--- config.mk ---
export PLATFORM = asap7
export DESIGN_NAME = traffic_light_fsm
export DESIGN_NICKNAME = d
export VERILOG_FILES = /design/src/rtl/traffic_light_fsm_pkg.sv /design/src/rtl/traffic_light_fsm_walk_request_latch.sv /design/src/rtl/traffic_light_fsm.sv
export SDC_FILE = /design/constraint.sdc
export NUM_CORES = 1
export LEC_CHECK = 0
export BUFFER_PORTS_ARGS = -buffer_cell BUFx2_ASAP7_75t_R
export CAP_MARGIN = 10
export CORE_MARGIN = 2
export CORE_UTILIZATION = 58
export CORNER = TC
export DETAILED_ROUTE_END_ITERATION = 10
export PLACE_DENSITY = 0.8
export SLEW_MARGIN = 20
export SYNTH_ARGS = -nofsm -noshare
export SYNTH_HDL_FRONTEND = slang
export SYNTH_SLANG_ARGS = --single-unit
--- constraint.sdc ---
# times in ps, capacitances in fF
create_clock -name clk -period 394 [get_ports clk]
set_input_delay 78.8 -clock clk [delete_from_list [all_inputs] [get_ports clk]]
set_output_delay 78.8 -clock clk [all_outputs]
set_load 2 [all_outputs]
--- src/rtl/traffic_light_fsm_pkg.sv ---
// Shared encodings for the traffic light sequencer: phase states, interval select codes
// (also used by the timer block) and one-hot {R,Y,G} lamp patterns.
package traffic_light_fsm_pkg;

    typedef enum logic [3:0] {
        ST_INIT,
        ST_MG1,
        ST_MG_EXT,
        ST_MG2,
        ST_MY,
        ST_WALK,
        ST_SG,
        ST_SG_EXT,
        ST_SY
    } state_t;

    localparam logic [1:0] SEL_BASE = 2'b00;
    localparam logic [1:0] SEL_EXT  = 2'b01;
    localparam logic [1:0] SEL_YEL  = 2'b10;

    localparam logic [2:0] LIGHT_RED = 3'b100;
    localparam logic [2:0] LIGHT_YEL = 3'b010;
    localparam logic [2:0] LIGHT_GRN = 3'b001;

    // A zero load would make the timer wrap to 16 s, so zero becomes one second.
    function automatic logic [3:0] nonzero_interval(input logic [3:0] value);
        return (value == 4'd0) ? 4'd1 : value;
    endfunction

endpackage

--- src/rtl/traffic_light_fsm_walk_request_latch.sv ---
// Sticky pedestrian-request flag: any set cycle raises it, clear (entry to WALK) wins over set.
module walk_request_latch (
    input  logic clk,
    input  logic reset,
    input  logic set,
    input  logic clear,
    output logic flag
);

    always_ff @(posedge clk) begin
        if (reset) begin
            flag <= 1'b0;
        end else if (clear) begin
            flag <= 1'b0;
        end else if (set) begin
            flag <= 1'b1;
        end
    end

endmodule

--- src/rtl/traffic_light_fsm.sv ---
// Main/side street light sequencer driving an external seconds timer.
// Build option: define TRAFFIC_WALK_EN to include the pedestrian walk phase.
module traffic_light_fsm
    import traffic_light_fsm_pkg::*;
#(
    parameter logic [3:0] T_BASE = 4'd6,
    parameter logic [3:0] T_EXT  = 4'd3,
    parameter logic [3:0] T_YEL  = 4'd2
) (
    input  logic       clk,
    input  logic       reset,
    input  logic       sensor,
    input  logic       walk_request,
    input  logic       expired,
    output logic       start_timer,
    output logic [3:0] timer_value,
    output logic [1:0] interval_sel,
    output logic [2:0] main_lights,
    output logic [2:0] side_lights,
    output logic       walk
);

    localparam logic [3:0] BASE_VAL = nonzero_interval(T_BASE);
    localparam logic [3:0] EXT_VAL  = nonzero_interval(T_EXT);
    localparam logic [3:0] YEL_VAL  = nonzero_interval(T_YEL);

    state_t     state;
    state_t     next_state;
    logic       walk_pending;
    logic       expired_ok;
    logic       entering;
    logic [1:0] sel_next;
    logic [3:0] value_next;
    logic [2:0] main_next;
    logic [2:0] side_next;
    logic       walk_next;

`ifdef TRAFFIC_WALK_EN
    logic walk_clear;

    assign walk_clear = entering && (next_state == ST_WALK);

    walk_request_latch u_walk_request_latch (
        .clk   (clk),
        .reset (reset),
        .set   (walk_request),
        .clear (walk_clear),
        .flag  (walk_pending)
    );
`else
    logic unused_walk_request;

    assign unused_walk_request = walk_request;
    assign walk_pending        = 1'b0;
`endif

    // A pulse that lands while the timer is being loaded is stale and must not skip a phase.
    assign expired_ok = expired && !start_timer && (state != ST_INIT);
    assign entering   = (next_state != state);

    always_comb begin
        next_state = state;
        if (state == ST_INIT) begin
            next_state = ST_MG1;
        end else if (expired_ok) begin
            case (state)
                ST_MG1:    next_state = sensor ? ST_MG_EXT : ST_MG2;
                ST_MG_EXT: next_state = ST_MY;
                ST_MG2:    next_state = ST_MY;
                ST_MY:     next_state = walk_pending ? ST_WALK : ST_SG;
                ST_WALK:   next_state = ST_SG;
                ST_SG:     next_state = sensor ? ST_SG_EXT : ST_SY;
                ST_SG_EXT: next_state = ST_SY;
                ST_SY:     next_state = ST_MG1;
                default:   next_state = ST_INIT;
            endcase
        end
    end

    always_comb begin
        sel_next  = SEL_BASE;
        main_next = LIGHT_RED;
        side_next = LIGHT_RED;
        walk_next = 1'b0;
        case (next_state)
            ST_MG1, ST_MG2: begin
                main_next = LIGHT_GRN;
            end
            ST_MG_EXT: begin
                main_next = LIGHT_GRN;
                sel_next  = SEL_EXT;
            end
            ST_MY: begin
                main_next = LIGHT_YEL;
                sel_next  = SEL_YEL;
            end
            ST_WALK: begin
                walk_next = 1'b1;
                sel_next  = SEL_EXT;
            end
            ST_SG: begin
                side_next = LIGHT_GRN;
            end
            ST_SG_EXT: begin
                side_next = LIGHT_GRN;
                sel_next  = SEL_EXT;
            end
            ST_SY: begin
                side_next = LIGHT_YEL;
                sel_next  = SEL_YEL;
            end
            default: begin
                sel_next = SEL_BASE;
            end
        endcase

        case (sel_next)
            SEL_EXT: value_next = EXT_VAL;
            SEL_YEL: value_next = YEL_VAL;
            default: value_next = BASE_VAL;
        endcase
    end

    // Lamps follow the next state so they change on the same edge as the state register.
    always_ff @(posedge clk) begin
        if (reset) begin
            state        <= ST_INIT;
            start_timer  <= 1'b0;
            timer_value  <= 4'd0;
            interval_sel <= SEL_BASE;
            main_lights  <= LIGHT_RED;
            side_lights  <= LIGHT_RED;
            walk         <= 1'b0;
        end else begin
            state       <= next_state;
            start_timer <= entering;
            main_lights <= main_next;
            side_lights <= side_next;
            walk        <= walk_next;
            if (entering) begin
                timer_value  <= value_next;
                interval_sel <= sel_next;
            end
        end
    end

endmodule

; ---- Yosys cells after proc, flatten, opt, wreduce, memory -nomap -nowiden
; Cells that the tools add are included.
[classes]
eq_ne = 19
n_reduce_logical = 11
mux = 10
[ops]
columns = op, count
row1 = 4-bit by 3-bit == test with 1-bit output (second input constant), 8
row2 = 4-bit one-hot mux with 6 select lines, 1
row3 = 3-bit one-hot mux with 2 select lines, 3
row4 = 4-bit by 2-bit == test with 1-bit output (second input constant), 4
row5 = 4-bit 2-to-1 mux, 3
row6 = 4-bit by 1-bit == test with 1-bit output (second input constant), 2
row7 = 4-bit == test (second input constant), 2
row8 = 2-bit OR reduction, 4
row9 = 3-bit OR reduction, 2
row10 = 4-bit zero test, 1
row11 = 4-bit != test, 1
row12 = 2-bit one-hot mux with 2 select lines, 1
row13 = 4-bit nonzero test, 1
row14 = 2-bit by 1-bit == test with 1-bit output (second input constant), 1
row15 = 2-bit == test (second input constant), 1
row16 = 1-bit logical AND, 2
row17 = 1-bit 2-to-1 mux, 2
row18 = 1-bit zero test, 1
[totals]
word_cells = 47
reg_bits = 18

; ---- Depth between registers and ports, before layout
; Gate-level depths: netlist of the first run.
[logic_depth]
word_depth = 10
ltp_mapped = 7
ltp_nobuf = 5

; ---- Worst setup path before layout of the first run
; No wires, ideal clock.
[synth_path]
kind = input to register
from = input port expired
to = register timer_value[2]
slack_ps = 123.2
arrival_ps = 250.2
path_stages = 6
required_time_ps = 373.3
setup_ps = 20.7
n_path_buf = 1
path_cell_list = AND2x2 BUFx2 OA211x2 AO21x1 OR5x1 NAND2x1
[synth_between]
elab_chain_cells = 9
elab_cells_between_ends = 16
cone_classes = eq/ne: 8 / mux: 4 / reduce/logical: 4
[synth_rtl]
columns = element, line_no
row1 = from (decl), traffic_light_fsm.sv:14  ; input logic expired,
row2 = 1-bit logical AND (*) (2 in a row), traffic_light_fsm.sv:58  ; assign expired_ok = expired && !start_timer && (state != ST_INIT);
row3 = 4-bit 2-to-1 mux (*), traffic_light_fsm.sv:65  ; end else if (expired_ok) begin
row4 = 4-bit 2-to-1 mux (*), traffic_light_fsm.sv:63  ; if (state == ST_INIT) begin
row5 = 4-bit by 3-bit == test with 1-bit output (tied with other cells), traffic_light_fsm.sv:85  ; case (next_state)
row6 = 3-bit OR reduction (no line) / 2-bit OR reduction (equally long branches), --
row7 = 2-bit one-hot mux with 2 select lines, traffic_light_fsm.sv:85
row8 = 2-bit == test / 2-bit by 1-bit == test with 1-bit output (equally long branches), traffic_light_fsm.sv:117  ; case (sel_next)
row9 = 3-bit one-hot mux with 2 select lines, traffic_light_fsm.sv:117
row10 = to (signal assigned), traffic_light_fsm.sv:141  ; timer_value <= value_next;
row11 = to (decl), traffic_light_fsm.sv:16  ; output logic [3:0] timer_value,
; Mark *: on every way between the ends. The rest lies on a longest branch, timed or not.
; A chain may end at the register's enable or synchronous reset.

; ---- Final worst setup path of the first run
[layout_path]
from = register state[2]
to = register main_lights[2]
[layout_between]
elab_chain_cells = 8
elab_cells_between_ends = 22
cone_classes = eq/ne: 12 / mux: 4 / reduce/logical: 6
[layout_rtl]
columns = element, line_no
row1 = from (decl), traffic_light_fsm.sv:27  ; state_t state;
row2 = from (signal assigned), traffic_light_fsm.sv:135  ; state <= next_state;
row3 = 4-bit by 3-bit == test with 1-bit output / 4-bit by 2-bit == test with 1-bit output (equally long branches), traffic_light_fsm.sv:66  ; case (state)
row4 = 2-bit OR reduction (no line), --
row5 = 4-bit one-hot mux with 6 select lines, traffic_light_fsm.sv:66
row6 = 4-bit 2-to-1 mux, traffic_light_fsm.sv:65
row7 = 4-bit 2-to-1 mux (*), traffic_light_fsm.sv:63
row8 = 4-bit by 2-bit == test with 1-bit output / 4-bit by 1-bit == test with 1-bit output (equally long branches), traffic_light_fsm.sv:85
row9 = 3-bit OR reduction (no line), --
row10 = 3-bit one-hot mux with 2 select lines (*), traffic_light_fsm.sv:85
row11 = to (signal assigned), traffic_light_fsm.sv:137  ; main_lights <= main_next;
row12 = to (decl), traffic_light_fsm.sv:18  ; output logic [2:0] main_lights,
; Marks and branches as above.

==> results of run 1 <==
-- worst paths after layout --
path                         end  cells after the start  slack (ps)
hold reg to reg   timer_value[1]                      1          53
hold / removal    timer_value[1]                      1          53
setup / recovery  main_lights[2]                      5         110
setup reg to reg  main_lights[2]                      5         110
-- power by group through the flow --
stage | Sequential, mW | Combinational [mW] | Clock, mW
2_1_floorplan | 0.0563 | 0.0247 | 0
3_3_place_gp | 0.0581 | 0.0270 | 0
3_5_place_dp | 0.0582 | 0.0272 | 0
4_1_cts | 0.0562 | 0.0273 | 0.0222
5_1_grt | 0.0565 | 0.0286 | 0.0238
6_report | 0.0562 | 0.0270 | 0.0218
-- cell type report --
type	count	share of cell area
multi-input cells	59	0.433
inverters	19	0.0599
well taps	32	0.0673
tie cells	1	0.00315
clock buffers	3	0.0158
flip-flops and latches	16	0.336
repair buffers	16	0.0841
-- cells in the final DEF, fill, tap and decap left out, types with 2 or more instances in the layout --
master and count:
NAND2x1 4, OA211x2 5, DFFHQNx1 16, AOI21x1 3
NOR2x1 7, OR4x1 3, OR3x1 4, OR5x1 2
BUFx2 19, AND2x2 6, AND3x1 6, AND4x1 6
AO21x1 4, INVx1 19
-- worst reg2reg max path: stages, from the launching register on --
cell	delay [ps]
DFFHQNx1	87
OR2x2	39
OR5x1	45
OA211x2	48
AND3x1	23
OR4x1	37
-- registers in the layout, summed over array words and instances (netlist names) --
| signal | cells |
|---|---|
| state | 4 |
| main_lights | 3 |
| side_lights | 3 |
| timer_value | 3 |
| interval_sel | 1 |
| start_timer | 1 |
| walk | 1 |
-- logic make-up after synthesis --
kind of cell,synth area share
and+or+nand+nor,0.314
buffers and inverters,0.132
AOI/OAI and AO/OA,0.159
DFF,0.378
xor gates and xnor gates,0.0130
other,0.00354
-- routing by layer --
metal / part of all wire / track usage
M4: 0.074 / 0.0140
M2: 0.41 / 0.0798
M7: 0 / 0
M3: 0.49 / 0.0675
M5: 0.025 / 0.00930
M6: 0 / 0
-- stage by stage --
| stage | hold slack, ps | utilization | power, mW |
|---|---|---|---|
| 6_report | 53.1 | 0.708 | 0.105 |
| 5_1_grt | 56.1 | 0.708 | 0.109 |
| 4_1_cts | 53.7 | 0.708 | 0.106 |
| 3_5_place_dp | 54.1 | 0.696 | 0.0854 |
| 3_3_place_gp | 53.7 | 0.696 | 0.0851 |
| 2_1_floorplan | 52.1 | - | 0.0810 |
==> qor.csv, run 1 <==
stage;metric;value;unit
detailed_routing;routedWlPerCell;1.39;um
run;max_cap_viol_count;0;
sta;maxSlewViolCount;0;
clock_tree;clock-sinks;16;
setup_path;startpoint;state[2];
synth;synth.distinct_cells;27;
finish;multi_input_area;6.01;sq um
synth;yosys-top-cells-area;DFFHQNx1, INVx1, AND4x1;
synth;async_flop_share;0;
detailed_routing;postRouteAntennaNets;0;
pwr;p_int;0.0727;mW
setup_path;r2r-start;state[2];
placed_design;place_inst;143;
pwr;p_leak;11.5;nW
setup_path;slowest_stage;DFFHQNx1;
floorplan;core-area;19.6;sq um
synth;avgSynthCellArea;0.119;sq um
synth;synth_top_area_share;0.378;
synth;synth_fp_nets;109;
detailed_routing;drtIter0Drc;16;
setup_path;crit_family;simple AND/OR/NAND/NOR gates;
sta;max_freq;3520;MHz
grt;grt_pass1_wl;357;um
floorplan;dieArea;74.2;sq um
floorplan;start_util;0.630;
floorplan;die_w;8.61;um
clock_tree;cts_root_buf;BUFx2;
placed_design;post_dp_cell_area;13.6;sq um
clock_tree;h-tree-depth;1;
placed_design;dp_slack;95.4;ps
grt;grt_usage;0.0352;
setup_path;crit_required;433;ps
clock_tree;cts_tree;done;
clock_tree;cts_made_buffers;3;
clock_tree;clock_path_buffers;2;
detailed_routing;drt_first_pass_iters;3;
grt;grt_pass1_vias;826;
finish;fin_cells;146;
sta;setup_viol_count_final;0;
detailed_routing;wl_m2;84;um
sta;fin_crit_sh;0.721;
setup_path;crit_type;reg -> reg;
grt;grt_max_degree;13;
floorplan;fp.dieH;8.61;um
setup_path;arrival;323;ps
detailed_routing;drt-total-wl;203;um
setup_path;critPathLaunchType;flip-flop;
clock_tree;ctsHoldBuffers;0;
synth;synth_top_area_cell;DFFHQNx1;
pwr;swShare;0.307;
clock_tree;clkLatencyLatePin;43;ps
detailed_routing;wl_m4;15;um
placed_design;dpl.hpwl;162;um
setup_path;cp_num_buf_inv;0;
finish;layout.nets;121;
sta;tightest_slew;87.8;ps
synth;ys_ff_latch;16;
synth;ys_top_cells_by_count;INVx1, DFFHQNx1, NOR2x1;
finish;regArea;4.67;sq um
finish;fill_cells;117;
sta;fin_ws;110;ps
clock_tree;cts_setup_buffers;0;
finish;diodes;0;
pwr;vdd_ir_drop_max;2.52;mV
sta;rsz0062_at_grt;false;
clock_tree;cts_resized;0;
placed_design;portBuffers;16;
synth;synth.cell_area;12.3;sq um
setup_path;worstPathMaxFanout;11;
pwr;p_per_area;7570;mW/mm^2
setup_path;cp_cell_sequence;OR2x2 -> OR5x1 -> OA211x2 -> AND3x1 -> OR4x1;
detailed_routing;wl_m3;99;um
sta;fin_crit;284;ps
setup_path;slowest_delay;87;ps
synth;ys_seq_area_frac;0.378;
hold_path;hold_path.class;reg -> reg;
pwr;combPwrFrac;0.257;
finish;drive_gt1_frac;0.298;
detailed_routing;drc;0;
finish;area_growth;12.3;%
sta;fin_tns_setup;0;ps
clock_tree;clk_pin_slew_worst_paths;27;ps
pwr;power.switching;0.0322;mW
synth;ys.flop_type;DFFHQNx1;
synth;synthCells;104;
sta;hold_viol_final;0;
floorplan;ios;19;
placed_design;gp_congestion;0.491;
hold_path;hp-start;timer_value[1];
pwr;pwr-share-clk;0.208;
grt;grt_remaining_overflow;0;
synth;yosysMostFrequentCell;INVx1;
floorplan;core.rowCount;16;
setup_path;cp-end-kind;flip-flop;
sta;clock_skew;3.20;ps
sta;relSlewSlack;0.726;
synth;synth-warning-count;1;
status;status;finished, final reports clean;
pwr;p_seq_frac;0.535;
detailed_routing;viasPerCell;5.73;
finish;final_cell_area;13.9;sq um
detailed_routing;num_vias;837;
No activity file was read; power rests on OpenSTA's default activity.
==> inputs of run 2 (changes only) <==
CORE_UTILIZATION = 54   (was 58)
PLACE_DENSITY = 0.75   (was 0.8)
clock period = 297 ps   (was 394 ps; I/O delays follow)
==> qor.csv, run 2 (synthesis gave the netlist of run 1 again) <==
stage;metric;value;unit;change
pwr;vdd_ir_drop_max;3.22;mV;+28%
clock_tree;ctsHoldBuffers;0;;unchanged
finish;multi_input_area;6.01;sq um;unchanged
sta;setup_viol_count_final;0;;unchanged
finish;diodes;0;;unchanged
pwr;p_leak;12.1;nW;+5.7%
floorplan;fp.dieH;8.78;um;+2.0%
sta;tightest_slew;78.9;ps;-8.89 ps
clock_tree;clock-sinks;16;;unchanged
floorplan;start_util;0.573;;-0.0575
sta;maxSlewViolCount;0;;unchanged
sta;relSlewSlack;0.753;;+0.0278
setup_path;cp-end-kind;flip-flop;;
clock_tree;cts_resized;0;;unchanged
setup_path;critPathLaunchType;flip-flop;;
floorplan;ios;19;;unchanged
run;max_cap_viol_count;0;;unchanged
sta;fin_crit_sh;0.919;;+0.198
floorplan;core-area;21.6;sq um;+10%
clock_tree;cts_setup_buffers;0;;unchanged
sta;clock_skew;3.14;ps;-0.0637 ps
grt;grt_max_degree;12;;-1
setup_path;worstPathMaxFanout;10;;-1
placed_design;gp_congestion;0.493;;+0.39%
clock_tree;clock_path_buffers;2;;unchanged
floorplan;die_w;8.78;um;+2.0%
placed_design;post_dp_cell_area;14.1;sq um;+3.0%
detailed_routing;drtIter0Drc;27;;+11
detailed_routing;num_vias;875;;+4.5%
finish;regArea;4.67;sq um;unchanged
sta;hold-worst-slack;40.8;ps;-12.3 ps
setup_path;arrival;309;ps;-14 ps
clock_tree;h-tree-depth;1;;unchanged
floorplan;core.rowCount;17;;+1
finish;largest_register_ff_count;4;;unchanged
clock_tree;clk_pin_slew_worst_paths;29;ps;+2 ps
detailed_routing;postRouteAntennaNets;0;;unchanged
grt;grt_pass1_wl;365;um;+2.2%
finish;final_cell_area;14.4;sq um;+3.8%
hold_path;hold_path.class;in -> reg;;
pwr;p_per_area;10400;mW/mm^2;+38%
sta;fin_ws;24.0;ps;-85.9 ps
setup_path;crit_required;332;ps;-100 ps
sta;max_freq;3660;MHz;+4.1%
sta;hold_viol_final;0;;unchanged
clock_tree;cts_tree;done;;
finish;fill_cells;126;;+7.7%
finish;regMostFlops;state;;
clock_tree;cts_made_buffers;3;;unchanged
setup_path;crit_type;reg -> reg;;
detailed_routing;routedWlPerCell;1.42;um;+2.0%
detailed_routing;drt-total-wl;217;um;+6.9%
status;status;finished, final reports clean;;
clock_tree;cts_root_buf;BUFx2;;
finish;final_core_util;0.667;;-0.0402
detailed_routing;viasPerCell;5.72;;-0.24%
grt;grt_pass1_vias;792;;-4.1%
finish;area_growth;16.5;%;
placed_design;dp_slack;23.9;ps;-71.5 ps
finish;layout.nets;125;;+3.3%
grt;grt_usage;0.0357;;+0.000431
placed_design;portBuffers;16;;unchanged
sta;rsz0062_at_grt;false;;
floorplan;dieArea;77.1;sq um;+3.9%
detailed_routing;drc;0;;unchanged
grt;grt_remaining_overflow;0;;unchanged
sta;fin_tns_setup;0;ps;unchanged
clock_tree;clkLatencyLatePin;44;ps;about the same
detailed_routing;drt_first_pass_iters;2;;-1
finish;final_cell_mix;INVx1, BUFx2, DFFHQNx1;;
finish;drive_gt1_frac;0.328;;+0.0295
placed_design;dpl.hpwl;166;um;+2.7%
sta;fin_crit;273;ps;-11.1 ps
==> run 2: path summary, 6_finish.rpt <==
kind	startpoint	endpoint	slack, ps	depth (start not counted)
setup reg to reg	state[1]	main_lights[1]	24	5
setup / recovery	state[1]	main_lights[1]	24	5
hold reg to reg	timer_value[1]	timer_value[1]	53	1
hold / removal	reset	timer_value[1]	41	2
==> run 2: layout make-up <==
class / count / area share
multi-input cells: 59 / 0.417
flip-flops and latches: 16 / 0.324
repair buffers: 20 / 0.105
well taps: 34 / 0.0689
inverters: 19 / 0.0578
clock buffers: 4 / 0.0233
tie cells: 1 / 0.00304
==> run 2: metal layers <==
metal  routed length (um)  vias to the layer above  global-route usage  share of wire
M2                     89                      453              0.0760           0.41
M4                     14                       10              0.0122          0.065
M5                      5                        0              0.0134          0.023
M3                    108                       36              0.0712           0.50
M7                      0                        -                   0              0
M1                      -                      376                   -              -
M6                      0                        0                   0              0
==> run 2: power by group <==
part           switching, mW  internal [mW]
sequential           0.00442         0.0700
combinational         0.0206         0.0180
clock                 0.0206         0.0166
total                 0.0456          0.105
==> run 2: critical path, cell delays in order (launching register included) <==
cell and delay (ps):
DFFHQNx1 85, NOR2x1 31, AO33x2 48, AOI22x1 39, AND2x2 36, AND3x1 25
==> run 2: through the flow <==
step	power [mW]	std cells
2_1_floorplan	0.107	104
3_3_place_gp	0.115	149
6_report	0.150	153
5_1_grt	0.155	153
3_5_place_dp	0.116	149
4_1_cts	0.151	153
==> inputs of run 3 (changes only) <==
PLACE_DENSITY = 0.81   (was 0.75)
==> qor.csv, run 3 (synthesis gave the netlist of run 1 again) <==
stage;metric;value;unit;change
finish;drive_gt1_frac;0.328;;unchanged
detailed_routing;drt_first_pass_iters;4;;+2
floorplan;dieArea;77.1;sq um;unchanged
sta;rsz0062_at_grt;false;;
sta;fin_crit_sh;0.918;;-0.00162
detailed_routing;num_vias;857;;-2.1%
clock_tree;clock-sinks;16;;unchanged
setup_path;critPathLaunchType;flip-flop;;
setup_path;arrival;316;ps;+8 ps
setup_path;cp-end-kind;flip-flop;;
grt;grt_remaining_overflow;0;;unchanged
grt;grt_max_degree;12;;unchanged
status;status;finished, final reports clean;;
sta;maxSlewViolCount;0;;unchanged
sta;max_freq;3670;MHz;+0.18%
sta;fin_crit;273;ps;-0.482 ps
sta;fin_tns_setup;0;ps;unchanged
detailed_routing;drtIter0Drc;24;;-11%
finish;layout.nets;125;;unchanged
clock_tree;cts_root_buf;BUFx2;;
clock_tree;cts_made_buffers;3;;unchanged
sta;clock_skew;3.06;ps;-0.0763 ps
detailed_routing;viasPerCell;5.60;;-2.1%
clock_tree;clkLatencyLatePin;43;ps;about the same
hold_path;hold_path.class;in -> reg;;
finish;largest_register_ff_count;4;;unchanged
sta;fin_ws;24.4;ps;+0.482 ps
detailed_routing;drt-total-wl;206;um;-5.1%
setup_path;crit_type;reg -> reg;;
detailed_routing;postRouteAntennaNets;0;;unchanged
grt;grt_pass1_vias;766;;-3.3%
sta;relSlewSlack;0.759;;+0.00581
sta;setup_viol_count_final;0;;unchanged
floorplan;die_w;8.78;um;unchanged
finish;diodes;0;;unchanged
clock_tree;cts_resized;0;;unchanged
clock_tree;ctsHoldBuffers;0;;unchanged
sta;hold_viol_final;0;;unchanged
setup_path;crit_family;simple AND/OR/NAND/NOR gates;;
placed_design;dpl.hpwl;168;um;+1.1%
floorplan;core.rowCount;17;;unchanged
pwr;p_per_area;10400;mW/mm^2;-0.64%
clock_tree;cts_tree;done;;
setup_path;cp_num_buf_inv;0;;unchanged
setup_path;slowest_delay;83;ps;-2 ps
setup_path;slowest_stage;DFFHQNx1;;
clock_tree;cts_setup_buffers;0;;unchanged
finish;final_cell_mix;INVx1, BUFx2, DFFHQNx1;;
clock_tree;h-tree-depth;1;;unchanged
run;max_cap_viol_count;0;;unchanged
clock_tree;clock_path_buffers;2;;unchanged
detailed_routing;routedWlPerCell;1.35;um;-5.1%
placed_design;dp_slack;26.3;ps;+2.40 ps
clock_tree;clk_pin_slew_worst_paths;28;ps;about the same
floorplan;fp.dieH;8.78;um;unchanged
finish;regMostFlops;state;;
setup_path;worstPathMaxFanout;9;;-1
setup_path;cp_cell_sequence;OR2x2 -> OR5x1 -> OA211x2 -> AND3x1 -> OR4x1;;
pwr;p_leak;12.2;nW;+0.34%
placed_design;portBuffers;16;;unchanged
detailed_routing;drc;0;;unchanged
placed_design;gp_congestion;0.484;;-1.9%
setup_path;crit_required;340;ps;+8 ps
sta;tightest_slew;77.1;ps;-1.86 ps
pwr;vdd_ir_drop_max;4.11;mV;+28%
floorplan;ios;19;;unchanged
floorplan;start_util;0.573;;unchanged
grt;grt_pass1_wl;341;um;-6.6%
floorplan;core-area;21.6;sq um;unchanged
finish;area_growth;16.5;%;unchanged
finish;fill_cells;116;;-7.9%
grt;grt_usage;0.0330;;-0.00263
[run 3: path summary, 6_finish.rpt]
path,start,slack [ps],end,cells past startpoint
max reg2reg,state[2],24,main_lights[2],5
min,reset,40,timer_value[1],2
min reg2reg,timer_value[1],54,timer_value[1],1
max,state[2],24,main_lights[2],5
[run 3: area by class of cell]
| cell class | count | area [sq um] | share of cell area |
|---|---|---|---|
| well taps | 34 | 0.991 | 0.0689 |
| multi-input cells | 59 | 6.01 | 0.417 |
| inverters | 19 | 0.831 | 0.0578 |
| tie cells | 1 | 0.0437 | 0.00304 |
| clock buffers | 4 | 0.335 | 0.0233 |
| repair buffers | 20 | 1.52 | 0.105 |
| flip-flops and latches | 16 | 4.67 | 0.324 |
[run 3: layer usage]
| metal | global-route usage | up-vias | wire length [um] |
|---|---|---|---|
| M1 | - | 376 | - |
| M2 | 0.0710 | 426 | 82 |
| M3 | 0.0617 | 45 | 93 |
| M4 | 0.0211 | 10 | 24 |
| M5 | 0.00749 | 0 | 5 |
| M6 | 0 | 0 | 0 |
| M7 | 0 | - | 0 |
[run 3: metrics by stage]
step                      utilization  total power, mW  instances  hold WS [ps]  instance area, sq um
after floorplan                     -            0.107        104          52.1                  12.3
after CTS                       0.667            0.150        153          38.7                  14.4
after global placement          0.652            0.115        149          53.2                  14.1
after detailed placement        0.652            0.116        149          54.5                  14.1
final                           0.667            0.149        153          39.5                  14.4
after global routing            0.667            0.154        153          39.7                  14.4
[run 3: report_power, final]
group / leakage [nW] / internal [mW] / switching (mW) / total (mW)
logic: 8.27 / 0.0179 / 0.0203 / 0.0382
registers: 3.57 / 0.0700 / 0.00445 / 0.0745
clock network: 0.341 / 0.0166 / 0.0200 / 0.0366
total: 12.2 / 0.104 / 0.0448 / 0.149
